**config.mk**
```make
export PLATFORM = asap7
export DESIGN_NAME = alu_sequencer_flat
export DESIGN_NICKNAME = d
export VERILOG_FILES = /design/src/rtl/alu_sequencer_if.sv /design/src/rtl/alu_sequencer.sv /design/src/flat_wrapper.sv
export SDC_FILE = /design/constraint.sdc
export NUM_CORES = 1
export LEC_CHECK = 0
export ABC_AREA = 1
export CORE_ASPECT_RATIO = 0.8
export CORE_MARGIN = 1.2
export CORE_UTILIZATION = 40
export CORNER = TC
export DETAILED_ROUTE_END_ITERATION = 7
export DONT_BUFFER_PORTS = 1
export PLACE_DENSITY_LB_ADDON = 0.15
export SLEW_MARGIN = 20
export SYNTH_ARGS = -nofsm -noshare
export SYNTH_HDL_FRONTEND = slang
export SYNTH_SLANG_ARGS = --single-unit
```
**constraint.sdc**
```tcl
# times in ps, capacitances in fF
create_clock -name clk -period 510 [get_ports clk]
set_input_delay 102 -clock clk [delete_from_list [all_inputs] [get_ports clk]]
set_output_delay 102 -clock clk [all_outputs]
set_load 3 [all_outputs]
```
**src/rtl/alu_sequencer_if.sv**
```systemverilog
// Bundles the command, operand-bus, result and ALU-side signals of the sequencer.
// The slave modport is the sequencer; the master modport is the surrounding system plus the ALU.
interface alu_sequencer_if;
  logic        start;
  logic [2:0]  op;
  logic [15:0] bus_in;
  logic        bus_valid;
  logic        bus_ready;
  logic        busy;
  logic        done;
  logic [15:0] result;
  logic [7:0]  flags;
  logic [15:0] alu_a;
  logic [15:0] alu_b;
  logic [2:0]  alu_sel;
  logic        alu_oe;
  logic [15:0] alu_o;
  logic [7:0]  alu_f;

  modport master (
    output start, op, bus_in, bus_valid, alu_o, alu_f,
    input  bus_ready, busy, done, result, flags, alu_a, alu_b, alu_sel, alu_oe
  );

  modport slave (
    input  start, op, bus_in, bus_valid, alu_o, alu_f,
    output bus_ready, busy, done, result, flags, alu_a, alu_b, alu_sel, alu_oe
  );
endinterface

```
**src/rtl/alu_sequencer.sv**
```systemverilog
// Collects an op code and one or two bus operands, drives the combinational ALU for one
// EXEC cycle, then latches its result and flags for the downstream consumer.
module alu_sequencer (
  input  logic            clk,
  input  logic            rst_n,
  alu_sequencer_if.slave  sif
);
  typedef enum logic [2:0] {
    S_IDLE   = 3'd0,
    S_LOAD_A = 3'd1,
    S_LOAD_B = 3'd2,
    S_EXEC   = 3'd3,
    S_DONE   = 3'd4
  } state_t;

  state_t      state_q, state_d;
  logic [15:0] alu_a_q, alu_b_q, result_q;
  logic [2:0]  alu_sel_q;
  logic [7:0]  flags_q;
  logic        bus_ready;
  logic        is_unary;
  logic        div_by_zero;

  assign is_unary    = (alu_sel_q == 3'b010) || (alu_sel_q == 3'b011);
  assign div_by_zero = (alu_sel_q == 3'b101) && (alu_b_q == 16'h0000);

  always_ff @(posedge clk or negedge rst_n) begin
    if (!rst_n) begin
      state_q <= S_IDLE;
    end else begin
      state_q <= state_d;
    end
  end

  always_comb begin
    state_d = state_q;
    case (state_q)
      S_IDLE:   if (sif.start) state_d = S_LOAD_A;
      S_LOAD_A: if (sif.bus_valid) state_d = is_unary ? S_EXEC : S_LOAD_B;
      S_LOAD_B: if (sif.bus_valid) state_d = S_EXEC;
      S_EXEC:   state_d = S_DONE;
      S_DONE:   state_d = S_IDLE;
      default:  state_d = S_IDLE;
    endcase
  end

  // Every control output is a pure decode of the state register.
  always_comb begin
    bus_ready  = 1'b0;
    sif.busy   = 1'b1;
    sif.done   = 1'b0;
    sif.alu_oe = 1'b0;
    case (state_q)
      S_IDLE:   sif.busy   = 1'b0;
      S_LOAD_A: bus_ready  = 1'b1;
      S_LOAD_B: bus_ready  = 1'b1;
      S_EXEC:   sif.alu_oe = 1'b1;
      S_DONE:   sif.done   = 1'b1;
      default:  sif.busy   = 1'b0;
    endcase
  end

  assign sif.bus_ready = bus_ready;

  always_ff @(posedge clk or negedge rst_n) begin
    if (!rst_n) begin
      alu_a_q   <= '0;
      alu_b_q   <= '0;
      alu_sel_q <= '0;
      result_q  <= '0;
      flags_q   <= '0;
    end else begin
      case (state_q)
        S_IDLE: begin
          if (sif.start) alu_sel_q <= sif.op;
        end
        S_LOAD_A: begin
          if (sif.bus_valid) begin
            alu_a_q <= sif.bus_in;
            if (is_unary) alu_b_q <= '0;
          end
        end
        S_LOAD_B: begin
          if (sif.bus_valid) alu_b_q <= sif.bus_in;
        end
        S_EXEC: begin
          result_q <= sif.alu_o;
          flags_q  <= {4'b0000, sif.alu_o[15], div_by_zero, sif.alu_f[1], sif.alu_f[0]};
        end
        default: ;
      endcase
    end
  end

  assign sif.alu_a   = alu_a_q;
  assign sif.alu_b   = alu_b_q;
  assign sif.alu_sel = alu_sel_q;
  assign sif.result  = result_q;
  assign sif.flags   = flags_q;
endmodule

```
**src/flat_wrapper.sv**
```systemverilog
// flat-port wrapper written by rule: the top's interface ports become plain ports
module alu_sequencer_flat 
  (clk, rst_n, sif_start, sif_op, sif_bus_in, sif_bus_valid, sif_alu_o, sif_alu_f, sif_bus_ready, sif_busy, sif_done, sif_result, sif_flags, sif_alu_a, sif_alu_b, sif_alu_sel, sif_alu_oe);
  alu_sequencer_if sif_i ();
  input  logic clk;
  input  logic rst_n;
  input wire logic [$bits(sif_i.start)-1:0] sif_start;
  input wire logic [$bits(sif_i.op)-1:0] sif_op;
  input wire logic [$bits(sif_i.bus_in)-1:0] sif_bus_in;
  input wire logic [$bits(sif_i.bus_valid)-1:0] sif_bus_valid;
  input wire logic [$bits(sif_i.alu_o)-1:0] sif_alu_o;
  input wire logic [$bits(sif_i.alu_f)-1:0] sif_alu_f;
  output wire logic [$bits(sif_i.bus_ready)-1:0] sif_bus_ready;
  output wire logic [$bits(sif_i.busy)-1:0] sif_busy;
  output wire logic [$bits(sif_i.done)-1:0] sif_done;
  output wire logic [$bits(sif_i.result)-1:0] sif_result;
  output wire logic [$bits(sif_i.flags)-1:0] sif_flags;
  output wire logic [$bits(sif_i.alu_a)-1:0] sif_alu_a;
  output wire logic [$bits(sif_i.alu_b)-1:0] sif_alu_b;
  output wire logic [$bits(sif_i.alu_sel)-1:0] sif_alu_sel;
  output wire logic [$bits(sif_i.alu_oe)-1:0] sif_alu_oe;
  assign sif_i.start = sif_start;
  assign sif_i.op = sif_op;
  assign sif_i.bus_in = sif_bus_in;
  assign sif_i.bus_valid = sif_bus_valid;
  assign sif_i.alu_o = sif_alu_o;
  assign sif_i.alu_f = sif_alu_f;
  assign sif_bus_ready = sif_i.bus_ready;
  assign sif_busy = sif_i.busy;
  assign sif_done = sif_i.done;
  assign sif_result = sif_i.result;
  assign sif_flags = sif_i.flags;
  assign sif_alu_a = sif_i.alu_a;
  assign sif_alu_b = sif_i.alu_b;
  assign sif_alu_sel = sif_i.alu_sel;
  assign sif_alu_oe = sif_i.alu_oe;
  alu_sequencer u_core (.clk(clk), .rst_n(rst_n), .sif(sif_i));
endmodule
```
# [Yosys cells after proc, flatten, opt, wreduce, memory -nomap -nowiden]
# Cells that the tools add are included.
[totals] register_bits=58 latchBits=0 ram_bits=0 romBits=0 inputBits=47 output_inout_bits=63 elab_cells=41 memories=0
[op_classes] addsub=0 mul=0 div=0 order_cmp=0 n_eq_ne=11 shifts=0 mux=13 bitwise=0 n_reduce_logical=11
[ops] op="two-way mux 16 bit" count=3
[ops] op="one-hot mux 16 bit (2 select lines)" count=1
[ops] op="zero test 16 bit" count=1
[ops] op="equality test 3 x 2 -> 1 bit (second input constant)" count=4
[ops] op="one-hot mux 3 bit (4 select lines)" count=1
[ops] op="two-way mux 3 bit" count=3
[ops] op="equality test 3 bit (second input constant)" count=2
[ops] op="!= test 2 bit (second input constant)" count=3
[ops] op="two-way mux 1 bit" count=5
[ops] op="AND reduction 2 bit" count=2
[ops] op="AND reduction 4 bit" count=1
[ops] op="OR reduction 4 bit" count=1
[ops] op="equality test 3 x 1 -> 1 bit (second input constant)" count=1
[ops] op="zero test 3 bit" count=1
[ops] op="AND reduction 3 bit" count=1
[ops] op="!= test 2 x 1 -> 1 bit (second input constant)" count=1
[ops] op="nonzero test 2 bit" count=1
[ops] op="OR reduction 2 bit" count=1
[ops] op="logical AND 1 bit" count=1
[ops] op="logical OR 1 bit" count=1

# [Logic depth before layout (Yosys ltp)]
# Gate-level depths: netlist of the first run.
[logic_depth] depth_word=5 ltp_mapped=8 ltp_nobuf=6

# [Least setup slack after synthesis of the first run]
# Ideal clock, no wire load.
[synth_timing] path_kind="register to output" from="register u_core.state_q[1]" to="output sif_busy" t_arrival_ps=223.3 t_required_ps=408.0 path_slack_ps=184.7 path_stages_with_launch=8 n_path_buf=3 cell_sequence="DFFASRHQNx1 BUFx4f BUFx4f INVx1 NAND3x1 INVx1 BUFx2 OR3x1"
[synth_between] elab_chain_len=3 word_cells_on_any_way=6 cone_classes="eq/ne (4); mux (1); reduce/logical (1)"
[synth_lines] item="from (decl)" line_no="alu_sequencer.sv:16" source="state_t state_q, state_d;"
[synth_lines] item="from (signal assigned)" line_no="alu_sequencer.sv:31" source="state_q <= state_d;"
[synth_lines] item="equality test 3 bit, or another cell as far along" line_no="alu_sequencer.sv:53" source="case (state_q)"
[synth_lines] item="OR reduction 4 bit (no source line) (*)"
[synth_lines] item="two-way mux 1 bit (*)" line_no="alu_sequencer.sv:53"
[synth_lines] item="to (decl)" line_no="flat_wrapper.sv:14" source="output wire logic [$bits(sif_i.busy)-1:0] sif_busy;"
# Every way passes the cells marked *; elsewhere a longest branch is shown, timed or not.

# [Worst setup path in the final report of the first run]
[layout_timing] from="register u_core.state_q[0]" to="output sif_busy"
# The elaborated chain is that of the path after synthesis.

==> results_dict.tcl, run 1 <==
set metrics [dict create \
    grt_overflow 0 \
    die_h_um 12.1 \
    antenna_left 0 \
    maxSlewHeadroom 0.617 \
    grt_pass1_vias 2538 \
    clock.fmax_mhz 2190 \
    clockRootBuffer "BUFx4" \
    crit_required_ps 408 \
    utilization 0.455 \
    fin_crit_ps 457 \
    seq_area_um2 21.6 \
    rsz0062_at_grt "false" \
    setup_ws_ps 53.1 \
    synth.avg_cell_area_um2 0.140 \
    wl_per_cell_um 1.83 \
    clock-sinks 57 \
    synth_seq_cells 57 \
    drive_above_1_share 0.148 \
    skew_ps 3.58 \
    start_util 0.413 \
    final_cell_mix "77 x INVx1, 57 x DFFASRHQNx1, 57 x TIEHIx1" \
    tightestPinTransition_ps 123 \
    dp_slack_ps 123 \
    grt_max_degree 58 \
    grt_pass1_wl_mm 1.33 \
    cts_tree "built" \
    vias 2678 \
    clk_path_buf_depth 2 \
    r2r_slack_ps 167 \
    vias_per_cell 5.80 \
    max-vdd-ir-drop_uv 2510 \
    setup_violations 0 \
    layout_commonest_cell "INVx1" \
    synth_cell_types 24 \
    cts_setup_buffers 0 \
    slew_viol_final 0 \
    r2r_cells 7 \
    crit_path_start_kind "register" \
    endpoint_kind "primary output" \
    die_area_um2 176 \
    n_antenna_cell 0 \
    crit_chain "INVx1 > NAND3x1 > BUFx3 > INVx1 > BUFx3 > OR3x1" \
    core.rowCount 35 \
    die_w_um 14.5 \
    clk_pin_slew_ps 20 \
    min_path_type "in -> async" \
    cts_hold_buf 0 \
    firstDrtPassIters 2 \
    worstPathMaxFanout 22 \
    grtUsageTotal 0.0613 \
    io_pins 110 \
    drc 0 \
    timing.setup.tns_ps 0 \
    drt_wl_total_um 846 \
    nFillCells 600 \
    crit_start "u_core.state_q[0]" \
    dp_hpwl_um 656 \
    ys_seq_area_frac 0.459 \
    synth_area_um2 47.0 \
    crit_type "reg -> out" \
    syn_to_final_growth_pct 10.2 \
    rr_endpoint "u_core.sif.alu_b[6]" \
    design.core.area_um2 114 \
    io_buffers 0 \
    crit_path_top_delay_cell "DFFASRHQNx1" \
    crit_end "sif_busy" \
    cts_made_buffers 9 \
    yosys_warnings 1 \
    gp_congestion 0.514 \
    worstPathArrival_ps 355 \
    synthCells 336 \
    p_leak_nw 30.3 \
    hold_viol 0 \
    power.density_mw_per_mm2 14300 \
    cts-resized-gates 0 \
    clk_latency_ps 61 \
    status "finished clean" \
    multiInputGateArea_um2 19.7 \
    drt_iter0_drc 86 \
    fin_crit_sh 0.896 \
    worst_path_largest_cell_delay_ps 91 \
    cts_max_level 3 \
    nNetsFinal 434 \
    cap_viol_max_count 0 \
    rr_startpoint "u_core.state_q[1]" \
]
==> report_power, final <==
group | total [mW] | internal, mW | switching (mW)
Clock | 0.120 | 0.0728 | 0.0472
Combinational | 0.384 | 0.118 | 0.265
Sequential | 0.240 | 0.209 | 0.0307
Total | 0.743 | 0.400 | 0.343
==> routing by layer <==
| layer | routed length (um) | global-route usage |
|---|---|---|
| M2 | 343 | 0.138 |
| M3 | 322 | 0.0958 |
| M4 | 111 | 0.0407 |
| M5 | 68 | 0.0334 |
| M6 | 0 | 0 |
| M7 | 0 | 0 |
==> worst max-delay path, delay by kind of cell (launching register included) <==
kind	cells	cell delay, ps
and+or+nand+nor	2	66
DFF	1	91
buffers and inverters	4	129
==> cell type report <==
type                    count  share of cell area
multi-input cells         176               0.380
repair buffers              4             0.00675
clock buffers              16              0.0391
inverters                  78              0.0664
tie cells                  61              0.0515
flip-flops and latches     57               0.417
well taps                  70              0.0394
==> cells by family (layout without fill, tap and decap cells) <==
family	Yosys count	in the layout	share of synthesized area
compound gates	58	58	0.122
flops	57	57	0.459
buf+inv	101	98	0.120
simple gates	118	118	0.297
other cells	2	61	0.00186
==> cell usage after synthesis (all sizes together) <==
cell / instances / area [um^2]
INV: 78 / 3.44
DFFASRHQN: 57 / 21.6
AO21: 36 / 3.15
NAND2: 32 / 3.62
NOR2: 25 / 2.30
BUF: 23 / 2.22
AND2: 20 / 1.75
OAI21: 19 / 2.22
NAND3: 18 / 2.89
NOR3: 17 / 2.86
AOI21: 3 / 0.350
OR3: 3 / 0.262
AND4: 2 / 0.204
AND3: 1 / 0.0875
TIEHI: 1 / 0.0437
TIELO: 1 / 0.0437
==> sequential cells by signal, summed over array words and instances, names as in the netlist <==
| register | flops |
|---|---|
| u_core.sif.alu_a | 16 |
| u_core.state_q | 3 |
| u_core.sif.flags | 4 |
| u_core.sif.result | 15 |
| u_core.sif.alu_b | 16 |
| u_core.sif.alu_sel | 3 |
==> stage by stage <==
step           power, mW  instance area (um^2)  hold slack (ps)  std cells
3_3_place_gp       0.630                  49.8             58.3        446
4_1_cts            0.753                  51.8             12.8        462
6_report           0.743                  51.8             15.1        462
5_1_grt            0.777                  51.8             8.93        462
2_1_floorplan      0.624                  49.6             56.0        395
3_5_place_dp       0.633                  49.8             59.0        446
==> how the worst min path moves through the flow <==
stage	end	slack (ps)	start
after floorplan	u_core.sif.alu_sel[0]	56	u_core.sif.alu_sel[0]
after global placement	u_core.sif.alu_sel[0]	58	u_core.sif.alu_sel[0]
after detailed placement	u_core.sif.alu_sel[0]	59	u_core.sif.alu_sel[0]
after CTS	u_core.sif.result[10]	13	rst_n
after global routing	u_core.sif.result[6]	9	rst_n
final	u_core.sif.result[6]	15	rst_n
Note: power is estimated with default switching activity, not from simulation.
==> inputs of run 2 (changes only) <==
Settings changed: ABC_AREA 1 to unset.
==> results_dict.tcl, run 2 <==
set metrics [dict create \
    status "finished clean" \
    firstDrtPassIters 4 \
    fin_crit_sh 0.777 \
    yosys_warnings 1 \
    crit_path_top_delay_cell "DFFASRHQNx1" \
    cts-resized-gates 0 \
    utilization 0.471 \
    cts_hold_buf 0 \
    crit_path_start_kind "register" \
    endpoint_kind "primary output" \
    fin_crit_ps 396 \
    r2r_slack_ps 186 \
    m4_length_um 133 \
    io_pins 110 \
    syn_to_final_growth_pct 11.7 \
    clockRootBuffer "BUFx4" \
    grt_pass1_wl_mm 1.27 \
    crit_required_ps 408 \
    timing.setup.tns_ps 0 \
    n_antenna_cell 0 \
    setup_violations 0 \
    start_util 0.422 \
    die_area_um2 149 \
    clk_path_buf_depth 2 \
    synthCells 269 \
    final_cell_mix "57 x DFFASRHQNx1, 57 x TIEHIx1, 56 x AO21x1" \
    ys_top_cells_by_area "DFFASRHQNx1 56%, AO21x1 13%, INVx1 6.1%" \
    core.rowCount 31 \
    die_h_um 11.2 \
    m2_length_um 298 \
    postPlaceCellArea_um2 41.2 \
    antenna_left 0 \
    clk_latency_ps 60 \
    worstPathMaxFanout 24 \
    grt_pass1_vias 2348 \
    drc 0 \
    io_buffers 0 \
    die_w_um 13.4 \
    cap_viol_max_count 0 \
    design.core.area_um2 91.3 \
    cts_setup_buffers 0 \
    grtUsageTotal 0.0688 \
    wl_m3_um 327 \
    max-vdd-ir-drop_uv 4800 \
    drive_above_1_share 0.148 \
    synth.avg_cell_area_um2 0.143 \
    synth_area_um2 38.5 \
    synth_seq_cells 57 \
    holdWs_ps 15.1 \
    rsz0062_at_grt "false" \
    synth_cell_types 24 \
    synth_top_area_frac 0.561 \
    gp_congestion 0.524 \
    maxSlewHeadroom 0.473 \
    drt_iter0_drc 55 \
    worstPathArrival_ps 294 \
    synth-async-reset-ratio 1.00 \
    power.density_mw_per_mm2 14800 \
    crit_chain "NAND2x1 > XNOR2x2" \
    synthTopCellsByCount "57 x DFFASRHQNx1, 56 x AO21x1, 54 x INVx1" \
    vias_per_cell 6.52 \
    ys_seq_area_frac 0.561 \
    synth_ff_type "DFFASRHQNx1" \
    cts_max_level 3 \
    wl_per_cell_um 2.19 \
    finalInstanceArea_um2 43.0 \
    cts_made_buffers 9 \
    min_path_type "in -> async" \
    slew_viol_final 0 \
    grt_overflow 0 \
    synth_area_leader_cell "DFFASRHQNx1" \
    clock-sinks 57 \
    nNetsFinal 366 \
    vias 2515 \
    clock.fmax_mhz 2520 \
    drt_wl_total_um 846 \
    p_leak_nw 24.7 \
    p_total_mw 0.639 \
    tightestPinTransition_ps 169 \
    hold_viol 0 \
    crit_type "reg -> out" \
    clk_pin_slew_ps 20 \
    dp_hpwl_um 613 \
    yosysMostFrequentCell "DFFASRHQNx1" \
    worst_path_largest_cell_delay_ps 125 \
    grt_max_degree 58 \
    skew_ps 3.28 \
    cts_tree "built" \
]
[run 2: changes by cell type in the layout (fill, tap and decap cells not counted), sizes merged, moves of 5 or more]
cell / change
NAND2: -29
INV: -19
AND5: +18
NOR3: -17
NOR2: -5
NAND3: -18
OAI21: -19
AO21: +21
[run 2: layout make-up]
type	count	area, um^2
Clock buffer	15	1.72
Clock inverter	1	0.0729
Inverter	58	2.60
Fill cell	510	48.3
Tie cell	61	2.67
Timing Repair Buffer	1	0.0875
Tap cell	62	1.81
Sequential cell	57	21.6
Multi-Input combinational cell	131	12.5
[run 2: stage by stage]
stage / std cells / setup slack (ps)
6_report: 386 / 114
5_1_grt: 386 / 104
4_1_cts: 386 / 113
3_5_place_dp: 370 / 183
3_3_place_gp: 370 / 182
2_1_floorplan: 328 / 225
[run 2: report_power, final]
| part | internal [mW] | switching, mW | leakage, nW |
|---|---|---|---|
| logic | 0.0969 | 0.171 | 13.0 |
| clock network | 0.0608 | 0.0472 | 2.21 |
| registers | 0.217 | 0.0458 | 9.49 |
[run 2: critical path: cells and delay by family (launching register included)]
family	cells	cell delay, ps
DFF	1	125
and+or+nand+nor	1	58
xor gates and xnor gates	1	50
[run 2: routing by layer]
| layer | global-route usage | part of all wire |
|---|---|---|
| M5 | 0.0372 | 0.10 |
| M6 | 0 | 0 |
| M7 | 0 | 0 |
| M4 | 0.0520 | 0.16 |
| M3 | 0.111 | 0.39 |
| M2 | 0.145 | 0.35 |
[run 2: final timing paths]
| path | from | to | depth (start not counted) |
|---|---|---|---|
| setup / recovery | u_core.state_q[0] | sif_busy | 2 |
| hold / removal | rst_n | u_core.sif.result[12] | 0 |
| setup reg to reg | u_core.state_q[0] | u_core.sif.flags[2] | 4 |
| hold reg to reg | u_core.sif.alu_a[15] | u_core.sif.alu_a[15] | 2 |
| max in group asynchronous | rst_n | u_core.sif.alu_a[14] | 0 |
| min in group clk | sif_bus_in[8] | u_core.sif.alu_a[8] | 1 |
[run 2: kinds of logic after synthesis]
logic type | share of synthesized area
AOI/OAI and AO/OA | 0.139
and+or+nand+nor | 0.176
DFF | 0.561
xor gates and xnor gates | 0.00833
buffers and inverters | 0.113
other | 0.00227
==> inputs of run 3 (changes only) <==
Clock period 510 ps to 370 ps, I/O delays scaled along.
==> results_dict.tcl, run 3 (synthesis results as in run 2) <==
set metrics [dict create \
    dp_slack_ps 89.9 \
    p_int_mw 0.538 \
    vias_per_cell 6.63 \
    clock-sinks 57 \
    fin_crit_sh 0.929 \
    power_switching_mw 0.367 \
    r2r_cells 4 \
    drt_iter0_drc 78 \
    crit_type "reg -> out" \
    min_to "u_core.sif.alu_a[10]" \
    drive_above_1_share 0.161 \
    critPathBufInv 1 \
    grtUsagem4 0.0496 \
    grt_overflow 0 \
    rsz0062_at_grt "false" \
    clk_path_buf_depth 2 \
    dp_hpwl_um 611 \
    grtUsageTotal 0.0684 \
    utilization 0.483 \
    p_sw_frac 0.405 \
    comb_power_share 0.423 \
    grt_pass1_wl_mm 1.27 \
    status "finished clean" \
    final_cell_mix "57 x DFFASRHQNx1, 57 x TIEHIx1, 56 x AO21x1" \
    crit_required_ps 296 \
    cts_tree "built" \
    nNetsFinal 371 \
    p_leak_nw 26.3 \
    cts-resized-gates 0 \
    timing.setup.tns_ps 0 \
    min_from "sif_bus_in[10]" \
    setup_ws_ps 26.3 \
    holdWs_ps 14.5 \
    grt_max_degree 58 \
    power.density_mw_per_mm2 20500 \
    fin_crit_ps 344 \
    tightestPinTransition_ps 152 \
    io_buffers 0 \
    clockRootBuffer "BUFx4" \
    cap_viol_max_count 0 \
    place_inst 372 \
    antenna_left 0 \
    min_path_type "in -> reg" \
    top_usage_layer "M2" \
    seqPwrFrac 0.394 \
    endpoint_kind "primary output" \
    fin_cells 391 \
    syn_to_final_growth_pct 14.5 \
    hold_viol 0 \
    die_w_um 13.4 \
    cp_top_family "flip-flops" \
    m3_usage 0.111 \
    cts_made_buffers 9 \
    clock.fmax_mhz 2910 \
    crit_chain "BUFx3 > XOR2x2 > AND2x2" \
    skew_ps 3.48 \
    worstPathMaxFanout 13 \
    clk_pin_slew_ps 21 \
    drt_wl_total_um 843 \
    vias 2593 \
    clk_latency_ps 61 \
    rr_startpoint "u_core.state_q[0]" \
    rr_endpoint "u_core.sif.alu_a[1]" \
    die_area_um2 149 \
    drc 0 \
    io_pins 110 \
    die_h_um 11.2 \
    n_antenna_cell 0 \
    worstPathArrival_ps 270 \
    crit_path_start_kind "register" \
    grt_pass1_vias 2346 \
    max-vdd-ir-drop_uv 6160 \
    min_delay_path_depth 1 \
    start_util 0.422 \
    clkPwrFrac 0.183 \
    worst_path_largest_cell_delay_ps 96 \
    grt_use_m2 0.147 \
    firstDrtPassIters 4 \
    maxSlewHeadroom 0.524 \
    core.rowCount 31 \
    gp_congestion 0.520 \
    wl_per_cell_um 2.16 \
    crit_path_top_delay_cell "DFFASRHQNx1" \
    slew_viol_final 0 \
    cts_max_level 3 \
    design.core.area_um2 91.3 \
    setup_violations 0 \
    r2r_slack_ps 84 \
]
==> run 3: cell count changes in the layout (fill, tap and decap cells not counted), sizes merged <==
cell,before,now
BUF,16,22
INV,59,58
==> run 3: layer usage <==
metal | part of all wire | wire length, um | vias up
M7 | 0 | 0 | -
M6 | 0 | 0 | 0
M5 | 0.091 | 77 | 2
M4 | 0.14 | 118 | 65
M3 | 0.40 | 333 | 188
M2 | 0.37 | 313 | 1427
M1 | - | - | 911
==> run 3: how the worst max path moves through the flow <==
stage	start	endpoint	slack (ps)	cells past startpoint
4_1_cts	u_core.state_q[0]	sif_bus_ready	25	3
5_1_grt	u_core.state_q[0]	sif_bus_ready	16	3
2_1_floorplan	u_core.state_q[0]	sif_busy	113	3
6_report	u_core.state_q[0]	sif_bus_ready	26	3
3_5_place_dp	u_core.state_q[0]	u_core.sif.alu_a[1]	90	4
3_3_place_gp	u_core.state_q[0]	u_core.sif.alu_a[3]	93	3
==> run 3: worst register-to-register path, stage delays in order, from the launching register on <==
cell,delay (ps)
DFFASRHQNx1,96
INVx2,26
AND4x2,97
NOR2x1,37
AO21x1,26
==> run 3: per-stage QoR <==
stage	cell area [um^2]	total power [mW]
6_report	44.1	0.905
3_5_place_dp	41.4	0.742
5_1_grt	44.1	0.941
2_1_floorplan	41.1	0.717
4_1_cts	43.5	0.911
3_3_place_gp	41.4	0.740
==> run 3: timing repair <==
item	4_1_cts	5_1_grt
setup buffers	0	0
setup endpoints to repair	0	0
endpoints found under the hold margin	57	0
hold buffers	1	0
==> run 3: final cells by class <==
class                      count  area (um^2)
clock buffer                  16         2.03
inverter                      58         2.60
timing repair buffer           6        0.919
fill                         542         47.2
tie                           61         2.67
tap                           62         1.81
multi-input combinational    131         12.5
sequential                    57         21.6
==> run 3: power by group through the flow <==
| stage | Combinational, mW | Clock, mW | Sequential (mW) |
|---|---|---|---|
| 2_1_floorplan | 0.368 | 0 | 0.349 |
| 3_3_place_gp | 0.379 | 0 | 0.362 |
| 3_5_place_dp | 0.381 | 0 | 0.362 |
| 4_1_cts | 0.386 | 0.168 | 0.358 |
| 5_1_grt | 0.405 | 0.173 | 0.363 |
| 6_report | 0.382 | 0.166 | 0.357 |
